**src/rtl/wrr_arbiter_if.sv**
```systemverilog
// Bundle between the requesters and the weighted round-robin arbiter.
// Macro ARB_LOCK_EN adds the lock signal to the bundle.
// master: requester/resource side; slave: the arbiter.
interface wrr_arbiter_if #(
    parameter int N  = 4,
    parameter int WW = 4
);
    localparam int IW = (N > 1) ? $clog2(N) : 1;

    logic [N-1:0]    req;
    logic [N*WW-1:0] weight;
    logic            done;
`ifdef ARB_LOCK_EN
    logic            lock;
`endif
    logic [N-1:0]    grant;
    logic [IW-1:0]   grant_id;
    logic [WW-1:0]   credit;

`ifdef ARB_LOCK_EN
    modport master (output req, weight, done, lock, input grant, grant_id, credit);
    modport slave  (input req, weight, done, lock, output grant, grant_id, credit);
`else
    modport master (output req, weight, done, input grant, grant_id, credit);
    modport slave  (input req, weight, done, output grant, grant_id, credit);
`endif
endinterface

```
**src/rtl/wrr_arbiter.sv**
```systemverilog
// Weighted round-robin arbiter: one holder at a time, each tenure bounded by
// the holder's weight counted in done pulses, then rotates.
// Optional feature macro: ARB_LOCK_EN (lock input keeps the grant past
// credit exhaustion; withdraw still releases).
module wrr_arbiter #(
    parameter int N  = 4,
    parameter int WW = 4
) (
    input  logic          clk,
    input  logic          rst_n,
    wrr_arbiter_if.slave  bus
);
    localparam int IW = (N > 1) ? $clog2(N) : 1;

    typedef enum logic {IDLE, BUSY} state_t;

    state_t         state_reg, state_next;
    logic [N-1:0]   grant_reg, grant_next;
    logic [IW-1:0]  grant_id_reg, grant_id_next;
    logic [IW-1:0]  ptr_reg, ptr_next;
    logic [WW-1:0]  credit_reg, credit_next;

    logic [WW-1:0]  weight_eff [N];
    logic [IW-1:0]  succ_id;
    logic [IW-1:0]  search_start;
    logic           found;
    logic [IW-1:0]  win;
    logic           lock_hold;
    logic           release_now;

    // Effective weight per requester: a zero weight grants one transaction.
    generate
        for (genvar gi = 0; gi < N; gi++) begin : g_weight
            assign weight_eff[gi] = (bus.weight[gi*WW +: WW] == '0) ?
                                    WW'(1) : bus.weight[gi*WW +: WW];
        end
    endgenerate

`ifdef ARB_LOCK_EN
    assign lock_hold = bus.lock;
`else
    assign lock_hold = 1'b0;
`endif

    // Successor of the current holder, wrapping N-1 -> 0.
    assign succ_id = (grant_id_reg == IW'(N - 1)) ? '0 : grant_id_reg + IW'(1);

    // A withdrawing holder already has req low, so searching the raw req
    // vector both masks it on withdraw and keeps it a candidate (last) on
    // credit exhaustion.
    assign search_start = (state_reg == BUSY) ? succ_id : ptr_reg;

    // Release on withdraw, or on the final done unless lock holds the grant.
    assign release_now = (state_reg == BUSY) &&
                         (!bus.req[grant_id_reg] ||
                          (bus.done && credit_reg == WW'(1) && !lock_hold));

    // Rotating priority search: lowest offset from search_start wins.
    always_comb begin
        int          idx;
        logic [IW-1:0] idx_b;
        found = 1'b0;
        win   = '0;
        idx   = 0;
        idx_b = '0;
        for (int i = N - 1; i >= 0; i--) begin
            idx = int'(search_start) + i;
            if (idx >= N) idx = idx - N;
            idx_b = IW'(idx);
            if (bus.req[idx_b]) begin
                found = 1'b1;
                win   = idx_b;
            end
        end
    end

    // Next-state and next-output logic.
    always_comb begin
        state_next    = state_reg;
        grant_next    = grant_reg;
        grant_id_next = grant_id_reg;
        ptr_next      = ptr_reg;
        credit_next   = credit_reg;
        case (state_reg)
            IDLE: begin
                if (found) begin
                    grant_next    = {{(N-1){1'b0}}, 1'b1} << win;
                    grant_id_next = win;
                    credit_next   = weight_eff[win];
                    state_next    = BUSY;
                end
            end
            BUSY: begin
                if (release_now) begin
                    ptr_next = succ_id;
                    if (found) begin
                        grant_next    = {{(N-1){1'b0}}, 1'b1} << win;
                        grant_id_next = win;
                        credit_next   = weight_eff[win];
                    end else begin
                        grant_next  = '0;
                        credit_next = '0;
                        state_next  = IDLE;
                    end
                end else if (bus.done && credit_reg > WW'(1)) begin
                    credit_next = credit_reg - WW'(1);
                end
            end
            default: begin
                state_next  = IDLE;
                grant_next  = '0;
                credit_next = '0;
            end
        endcase
    end

    // State and registered outputs.
    always_ff @(posedge clk) begin
        if (!rst_n) begin
            state_reg    <= IDLE;
            grant_reg    <= '0;
            grant_id_reg <= '0;
            ptr_reg      <= '0;
            credit_reg   <= '0;
        end else begin
            state_reg    <= state_next;
            grant_reg    <= grant_next;
            grant_id_reg <= grant_id_next;
            ptr_reg      <= ptr_next;
            credit_reg   <= credit_next;
        end
    end

    assign bus.grant    = grant_reg;
    assign bus.grant_id = grant_id_reg;
    assign bus.credit   = credit_reg;
endmodule

```
**src/flat_wrapper.sv**
```systemverilog
// flat-port wrapper written by rule: the top's interface ports become plain ports
module wrr_arbiter_flat 
#(
    parameter int N  = 4,
    parameter int WW = 4
)
  (clk, rst_n, bus_req, bus_weight, bus_done, bus_grant, bus_grant_id, bus_credit);
  wrr_arbiter_if #(.N(N), .WW(WW)) bus_i ();
  input  logic clk;
  input  logic rst_n;
  input wire logic [$bits(bus_i.req)-1:0] bus_req;
  input wire logic [$bits(bus_i.weight)-1:0] bus_weight;
  input wire logic [$bits(bus_i.done)-1:0] bus_done;
  output wire logic [$bits(bus_i.grant)-1:0] bus_grant;
  output wire logic [$bits(bus_i.grant_id)-1:0] bus_grant_id;
  output wire logic [$bits(bus_i.credit)-1:0] bus_credit;
  assign bus_i.req = bus_req;
  assign bus_i.weight = bus_weight;
  assign bus_i.done = bus_done;
  assign bus_grant = bus_i.grant;
  assign bus_grant_id = bus_i.grant_id;
  assign bus_credit = bus_i.credit;
  wrr_arbiter #(.N(N), .WW(WW)) u_core (.clk(clk), .rst_n(rst_n), .bus(bus_i));
endmodule
```
**config.mk**
```make
export PLATFORM = ihp-sg13g2
export DESIGN_NAME = wrr_arbiter_flat
export DESIGN_NICKNAME = d
export VERILOG_FILES = /design/src/rtl/wrr_arbiter_if.sv /design/src/rtl/wrr_arbiter.sv /design/src/flat_wrapper.sv
export SDC_FILE = /design/constraint.sdc
export NUM_CORES = 1
export LEC_CHECK = 0
export BUFFER_PORTS_ARGS = -buffer_cell sg13g2_buf_2
export CORE_MARGIN = 20
export CORE_UTILIZATION = 48
export DETAILED_ROUTE_END_ITERATION = 16
export GPL_TIMING_DRIVEN = 0
export PLACE_DENSITY = 0.76
export SYNTH_ARGS = -nofsm -noshare
export SYNTH_HDL_FRONTEND = slang
export SYNTH_SLANG_ARGS = --single-unit
```
**constraint.sdc**
```tcl
create_clock -name clk -period 1.2 [get_ports clk]
set_input_delay 0.24 -clock clk [delete_from_list [all_inputs] [get_ports clk]]
set_output_delay 0.24 -clock clk [all_outputs]
set_load 0.05 [all_outputs]
```
==> out/qor.yml, run 1 <==
post_route_cells_drive_above_1_share: 0.346
synth_cell_type_count: 34
synthXorXnorAreaFrac: 0.0225
portBuffers: 32
placementRows: 16
start_util: 0.506
power_uw: 1460
worstHoldPathType: "input port to flip-flop"
drt-wirelength-per-cell_um: 24.0
worst_slack_ps: -142
drt_iter0_drc: 69
leakage_uw: 0.0882
floorplan.die_area_um2: 10700
dr_total_vias: 1263
fanout_violations: 0
synthSimpleGateAreaFrac: 0.309
pre_cts_worst_setup_slack_ps: -444
status: "finished, violations left"
powerDensity_nw_per_um2: 522
failed_checks: "negative setup slack"
tritoncts.num_buffers: 3
grt_first_pass_wirelength_mm: 7.13
worst_ep_arrival_time_ps: 1400
ys_seq_area_frac: 0.328
tap-cell-count: 0
synth_top_flop_cell: "dfrbpq_1"
via_count_of_the_first_global_routing_pass: 1185
cts.sinks: 13
shortest_clock_period_the_worst_path_allows_after_layout_ps: 1340
pin_count: 33
postSynthAreaPerCell_um2: 14.8
worstPathCellList: "buf_2 -> nor2b_2 -> o21ai_1 -> a21oi_1 -> or3_1 -> buf_8 -> mux4_1 -> nand2_2 -> a21oi_2"
layout.cell_area.non_filler_um2: 2800
fmax_ghz: 0.745
final_cell_mix: "38 x buf_2, 31 x buf_1, 14 x nor2_1, 13 x o21ai_1, 13 x tiehi"
finish.net_count: 238
grt_setup_unrepaired: "true"
number_of_failing_hold_endpoints_at_the_final_stage: 0
worst_setup_path_category: "flip-flop to flip-flop"
clock_tree.root_cell: "buf_2"
cp_peak_stage_delay_ps: 220
worst_clk_skew_ps: 7.99
detail_route.first_pass.iterations: 4
cell_count_after_synthesis: 131
crit_required_ps: 1260
drc: 0
vias_per_cell: 5.90
cts.reportedPaths.clkPinSlew_ps: 90
cts_tree: "done"
place_congestion: 0.493
critical_path.endpoint_type: "flip-flop"
placed_area_um2: 2360
die_y_um: 104
maximum_number_of_pins_on_one_net_before_global_route_repair: 9
core_area_um2: 3830
cpMaxStageDelayCell: "dfrbpq_2"
worst_setup_path_start_kind: "flip-flop"
area_delta_synth_final_pct: 44.4
clk_latency_ps: 180
worst_r2r_path_depth: 9
most_common_cell_after_layout_fill_and_taps_aside: "buf_2"
finalSetupViolations: 10
global_route.overflow_total: 0
maxSlewViolCount: 0
dpl.hpwl_mm: 3.31
slew_headroom: 0.890
post_synth_mux_area_share: 0.108
diodes: 0
compound_cell_area_share_of_the_yosys_netlist: 0.158
cts.hold.buffers_added: 0
final_antenna_net_count: 0
routed_wl_mm: 5.13
clockBufferDepth: 2
setup_total_negative_slack_ps: -1070
main_combinational_cell_family_by_area_after_synthesis: "simple AND/OR/NAND/NOR gates"
grt_use_total: 0.0584
number_of_antenna_violations_at_the_first_check_in_global_routing: 0
final_core_utilization: 0.731
h-tree-depth: 1
worstHoldPathCells: 3
highest_fanout_seen_on_the_critical_path: 5
max_capacitance_violation_count: 0
ys_seq_elements: 13
mappedNetlistArea_um2: 1940
yosysWarningCount: 1
min_period_over_period: 1.12
worst_supply_voltage_drop_on_vdd_mv: 3.13
worstMarginPinSlew_ps: 275
die_x_um: 104
-- Yosys cell counts, types with 3 or more instances --
| master | instances | area share |
|---|---|---|
| nor2_1 | 16 | 0.060 |
| a22oi_1 | 3 | 0.017 |
| dfrbpq_1 | 13 | 0.33 |
| a21oi_1 | 11 | 0.051 |
| nand2b_1 | 4 | 0.019 |
| nor3_1 | 7 | 0.033 |
| mux4_1 | 5 | 0.098 |
| buf_8 | 3 | 0.036 |
| o21ai_1 | 13 | 0.061 |
| inv_1 | 4 | 0.011 |
| and2_1 | 3 | 0.014 |
| nand2_1 | 9 | 0.034 |
| nor2b_1 | 12 | 0.056 |
| nand3b_1 | 3 | 0.020 |
-- per-stage QoR --
stage | instances | hold slack [ps]
after floorplan | 143 | 309
after global placement | 175 | 296
after detailed placement | 179 | 320
after CTS | 202 | 253
after global routing | 214 | 270
final | 214 | 278
-- repair_timing --
| item | in CTS | in global routing |
|---|---|---|
| cloned | 0 | 0 |
| resized for setup | 21 | 13 |
| endpoints found under the setup margin | 10 | 11 |
| pin swaps | 4 | 15 |
| setup buffers | 20 | 17 |
-- worst max-delay path, delay by kind of cell (launching register included) --
family / cells / cell delay [ps]
AND/OR/NAND/NOR: 3 / 340
AO/OA/AOI/OAI: 3 / 250
flip-flops: 1 / 220
multiplexers: 1 / 220
buffers and inverters: 2 / 190
-- metal layers --
| layer | wire length (µm) | global-route usage | up-vias |
|---|---|---|---|
| Metal5 | 0 | 0 | - |
| Metal4 | 300 | 0 | 0 |
| Metal3 | 1880 | 0.0777 | 54 |
| Metal2 | 2950 | 0.169 | 580 |
| Metal1 | - | - | 629 |
-- final cells by class --
class | count | area (µm²)
Multi-Input combinational cell | 106 | 1220
Inverter | 4 | 21.8
Fill cell | 173 | 1030
Clock inverter | 1 | 5.44
Tie cell | 13 | 94.3
Clock buffer | 3 | 27.2
Timing Repair Buffer | 69 | 709
Buffer | 5 | 68.9
Sequential cell | 13 | 650
-- cells by family after synthesis --
family,Yosys count
and+or+nand+nor,66
AOI/OAI and AO/OA,31
DFF,13
buffers and inverters,11
muxes,6
xor gates and xnor gates,3
other,1
-- worst paths after layout --
path,from,to,slack [ps]
max,u_core.state_reg$_SDFF_PN0_,u_core.bus.credit[3]$_SDFFE_PN0P_,-140
min,rst_n,u_core.bus.credit[0]$_SDFFE_PN0P_,280
max reg2reg,u_core.state_reg$_SDFF_PN0_,u_core.bus.credit[3]$_SDFFE_PN0P_,-140
min reg2reg,u_core.bus.grant[3]$_SDFFE_PN0P_,u_core.bus.grant[3]$_SDFFE_PN0P_,330
-- report_power, final --
group          internal, µW  switching (µW)  total, µW
combinational           316             302        618
sequential              652            40.9        693
clock                  53.1            98.0        151
No activity file was read; power rests on OpenSTA's default activity.
==> inputs of run 2 (changes only) <==
Settings changed: CORE_UTILIZATION 48 to 50, CTS_BUF_LIST from default to sg13g2_buf_8, PLACE_DENSITY 0.76 to 0.79, TNS_END_PERCENT from default to 30.
==> out/qor.yml, run 2 (synthesis gave the netlist of run 1 again) <==
portBuffers: 32
switchingPower_uw: 437
leakage_uw: 0.0705
status: "finished, violations left"
h-tree-depth: 1
clockBufferDepth: 2
placementRows: 15
max_capacitance_violation_count: 0
drt-wirelength-per-cell_um: 23.8
min_period_over_period: 1.08
power_report.internal_total_uw: 1140
worstPathCellList: "buf_8 -> buf_16 -> nor2_2 -> a21oi_2 -> a22oi_1 -> nand3_1 -> buf_4 -> buf_16 -> buf_2 -> nor2b_2 -> a22oi_1 -> nor2_1"
dr_total_vias: 1181
share_clk_of_total_power: 0.191
number_of_failing_hold_endpoints_at_the_final_stage: 0
global_route.overflow_total: 0
seqPwrFrac: 0.446
power.switching_fraction: 0.278
maxSlewViolCount: 0
number_of_antenna_violations_at_the_first_check_in_global_routing: 0
via_count_of_the_first_global_routing_pass: 1179
shortest_clock_period_the_worst_path_allows_after_layout_ps: 1300
drc: 0
drt_iter0_drc: 108
crit_buf_inv: 5
maximum_number_of_pins_on_one_net_before_global_route_repair: 9
worstMarginPinSlew_ps: 283
setup_total_negative_slack_ps: -644
detail_route.first_pass.iterations: 4
worstHoldEndpoint: "u_core.bus.grant[3]$_SDFFE_PN0P_"
pin_count: 33
r2r-end: "u_core.bus.grant[0]$_SDFFE_PN0P_"
diodes: 0
cpMaxStageDelayCell: "dfrbpq_2"
failed_checks: "negative setup slack"
core_area_um2: 3510
placed_area_um2: 2360
dpl.hpwl_mm: 3.46
worst_r2r_path_depth: 12
grt_setup_unrepaired: "true"
cts.sinks: 13
crit_required_ps: 1210
highest_fanout_seen_on_the_critical_path: 7
area_delta_synth_final_pct: 41.2
cts_tree: "done"
place_congestion: 0.474
worst_setup_path_start_kind: "flip-flop"
worst_ep_arrival_time_ps: 1310
worstHoldPathType: "flip-flop to flip-flop"
clock_tree.root_cell: "buf_8"
r2r-start: "u_core.state_reg$_SDFF_PN0_"
die_x_um: 102
most_common_cell_after_layout_fill_and_taps_aside: "buf_2"
die_y_um: 102
tap-cell-count: 0
layout.cell_area.non_filler_um2: 2740
fmax_ghz: 0.770
critical_path.endpoint_type: "flip-flop"
worstHoldPathCells: 2
finalSetupViolations: 9
fanout_violations: 0
routed_wl_mm: 4.87
grt_first_pass_wirelength_mm: 7.47
cts.reportedPaths.clkPinSlew_ps: 30
reg2reg_slack_ps: -100
final_cell_mix: "37 x buf_2, 19 x buf_1, 15 x nor2_1, 13 x o21ai_1, 13 x tiehi"
power_frac_comb: 0.363
path_delay_family: "buffers and inverters"
worst_supply_voltage_drop_on_vdd_mv: 5.41
worst_clk_skew_ps: 1.23
cp_peak_stage_delay_ps: 190
worst_slack_ps: -98.6
start_util: 0.552
powerDensity_nw_per_um2: 575
floorplan.die_area_um2: 10500
worst_setup_path_category: "flip-flop to flip-flop"
post_route_cells_drive_above_1_share: 0.358
finish.net_count: 228
timing.critical_path.from: "u_core.state_reg$_SDFF_PN0_"
vias_per_cell: 5.79
grt_use_total: 0.0652
final_antenna_net_count: 0
source_of_the_worst_hold_timing_path: "u_core.bus.grant[3]$_SDFFE_PN0P_"
slew_headroom: 0.887
tritoncts.num_buffers: 3
clk_latency_ps: 130
-- run 2: routing by layer --
layer   GRT usage  vias to the layer above  routed length [µm]
Metal5          0                        -                   3
Metal4    0.00184                        2                 271
Metal3     0.0834                       49                1710
Metal2      0.190                      526                2880
Metal1          -                      604                   -
-- run 2: how the worst max path moves through the flow --
stage,end,slack [ps],depth (start not counted)
6_report,u_core.bus.grant[0]$_SDFFE_PN0P_,-100,12
5_1_grt,u_core.bus.grant[0]$_SDFFE_PN0P_,-170,12
4_1_cts,u_core.bus.credit[1]$_SDFFE_PN0P_,-70,10
3_5_place_dp,u_core.bus.credit[0]$_SDFFE_PN0P_,-420,10
3_3_place_gp,u_core.bus.grant[2]$_SDFFE_PN0P_,-160,9
2_1_floorplan,u_core.bus.credit[1]$_SDFFE_PN0P_,-30,9
-- run 2: through the flow --
step	hold WS [ps]	worst slack, ps	util	cells	power, µW
after detailed placement	301	-417	0.672	179	1160
after CTS	308	-65.7	0.765	201	1550
after floorplan	309	-33.7	-	143	1040
final	307	-98.6	0.780	204	1570
after global routing	315	-171	0.780	204	1640
after global placement	297	-158	0.664	175	1140
-- run 2: area by class of cell --
type,instances,area (µm²)
Multi-Input combinational cell,106,1210
Fill cell,154,773
Sequential cell,13,651
Timing Repair Buffer,59,593
Buffer,5,94.3
Tie cell,13,94.3
Clock buffer,3,70.8
Inverter,4,21.8
Clock inverter,1,5.44
-- run 2: worst min-delay path, delay by kind of cell, from the launching register on --
family / cells / cell delay, ps
flops: 1 / 180
compound gates: 1 / 70
simple gates: 1 / 30
-- run 2: power groups by stage --
| stage | Combinational (µW) | Sequential (µW) | Clock [µW] |
|---|---|---|---|
| 4_1_cts | 539 | 700 | 308 |
| 3_3_place_gp | 443 | 701 | 0 |
| 5_1_grt | 613 | 707 | 322 |
| 6_report | 571 | 702 | 301 |
| 3_5_place_dp | 457 | 704 | 0 |
| 2_1_floorplan | 271 | 764 | 0 |
-- run 2: what timing repair did --
action / CTS / global route
pin swaps: 9 / 4
setup endpoints to repair: 10 / 11
gates resized for setup: 20 / 10
hold buffers: 0 / 0
setup buffers: 19 / 4
==> inputs of run 3 (changes only) <==
Settings changed: PLACE_DENSITY 0.79 to 0.87.
==> out/qor.yml, run 3 (synthesis gave the netlist of run 1 again) <==
status: "finished, violations left"
failed_checks: "negative setup slack"
clk_latency_ps: 130
clock_tree.root_cell: "buf_8"
placementRows: 15
start_util: 0.552
numPlacedInstances: 179
regArea_um2: 650
multi_input_comb_area_um2: 1220
grt_setup_unrepaired: "true"
grt_first_pass_wirelength_mm: 7.45
cts.reportedPaths.clkPinSlew_ps: 30
fmax_ghz: 0.749
min_period_over_period: 1.11
dr_total_vias: 1219
worst_setup_path_start_kind: "flip-flop"
final_antenna_net_count: 0
detail_route.first_pass.iterations: 4
number_of_antenna_violations_at_the_first_check_in_global_routing: 0
max_capacitance_violation_count: 0
worstHoldPathType: "input port to flip-flop"
drt_iter0_drc: 155
cts.sinks: 13
core_area_um2: 3510
route.layer.metal2.wl_mm: 2.93
worst_clk_skew_ps: 0.976
maximum_number_of_pins_on_one_net_before_global_route_repair: 9
worstMarginPinSlew_ps: 241
pin_count: 33
h-tree-depth: 1
final_core_utilization: 0.763
tap-cell-count: 0
worst_setup_path_category: "flip-flop to flip-flop"
dr_wl_metal3_mm: 1.78
global_route.overflow_total: 0
shortest_clock_period_the_worst_path_allows_after_layout_ps: 1340
cts_tree: "done"
worst_slack_ps: -135
worst_ep_arrival_time_ps: 1340
via_count_of_the_first_global_routing_pass: 1195
maxSlewViolCount: 0
clockBufferDepth: 2
tritoncts.num_buffers: 3
post_route_cells_drive_above_1_share: 0.365
powerDensity_nw_per_um2: 577
drc: 0
diodes: 0
wl_metal4_um: 478
leakage_uw: 0.0732
routed_wl_mm: 5.18
drt-wirelength-per-cell_um: 25.9
holdWs_ps: 314
highest_fanout_seen_on_the_critical_path: 4
crit_required_ps: 1200
final_cell_mix: "36 x buf_2, 17 x buf_1, 13 x nor2_1, 13 x o21ai_1, 13 x tiehi"
cts.hold.buffers_added: 0
worst_supply_voltage_drop_on_vdd_mv: 6.01
vias_per_cell: 6.10
pre_cts_worst_setup_slack_ps: -508
number_of_failing_hold_endpoints_at_the_final_stage: 0
grt_use_total: 0.0649
fanout_violations: 0
fill_cells: 158
final_cells: 200
finalSetupViolations: 10
critical_path.endpoint_type: "flip-flop"
floorplan.die_area_um2: 10500
portBuffers: 32
slew_headroom: 0.904
most_common_cell_after_layout_fill_and_taps_aside: "buf_2"
area_delta_synth_final_pct: 38.2
die_x_um: 102
dpl.hpwl_mm: 3.57
die_y_um: 102
place_congestion: 0.490
setup_total_negative_slack_ps: -673
finish.net_count: 224
[run 3: cell types whose count changed in the layout (fill, tap and decap cells not counted), sizes merged]
cell  change
buf       -4
[run 3: per-layer routing]
metal | global-route usage | part of all wire | vias up
Metal5 | 0 | 0 | -
Metal4 | 0.00736 | 0.092 | 0
Metal3 | 0.0824 | 0.34 | 61
Metal2 | 0.185 | 0.56 | 562
Metal1 | - | - | 596
[run 3: what timing repair did]
action | 4_1_cts | 5_1_grt
hold endpoints to repair | 0 | 0
setup endpoints to repair | 10 | 10
resized for setup | 22 | 8
pin swaps | 9 | 10
setup buffers | 7 | 12
[run 3: final cells by class]
cell class | count | area share
repair buffers | 54 | 0.190
multi-input cells | 106 | 0.455
inverters | 4 | 0.00812
plain buffers | 6 | 0.0406
clock inverters | 1 | 0.00203
clock buffers | 3 | 0.0264
tie cells | 13 | 0.0352
flip-flops and latches | 13 | 0.242
[run 3: where the power goes]
| part | switching, µW | internal (µW) |
|---|---|---|
| sequential | 42.7 | 661 |
| clock | 110 | 187 |
| combinational | 283 | 263 |
[run 3: through the flow]
step / total power, µW / instance area (µm²)
2_1_floorplan: 1040 / 2040
3_3_place_gp: 1140 / 2330
3_5_place_dp: 1160 / 2360
4_1_cts: 1500 / 2590
5_1_grt: 1610 / 2680
6_report: 1550 / 2680
[run 3: worst max-delay path, stage by stage (launching register included)]
cell      delay (ps)
dfrbpq_2         190
buf_2             80
nor2b_2           90
o21ai_1          120
a21oi_1           90
or3_1            190
buf_8            100
mux4_1           210
nand2_2           60
a21oi_2           80
[run 3: worst paths after layout]
check,startpoint,end,slack [ps],depth (start not counted)
setup / recovery,u_core.state_reg$_SDFF_PN0_,u_core.bus.credit[2]$_SDFFE_PN0P_,-140,9
hold / removal,rst_n,u_core.bus.credit[0]$_SDFFE_PN0P_,310,3
hold reg to reg,u_core.bus.grant[3]$_SDFFE_PN0P_,u_core.bus.grant[3]$_SDFFE_PN0P_,320,2
setup reg to reg,u_core.state_reg$_SDFF_PN0_,u_core.bus.credit[2]$_SDFFE_PN0P_,-140,9
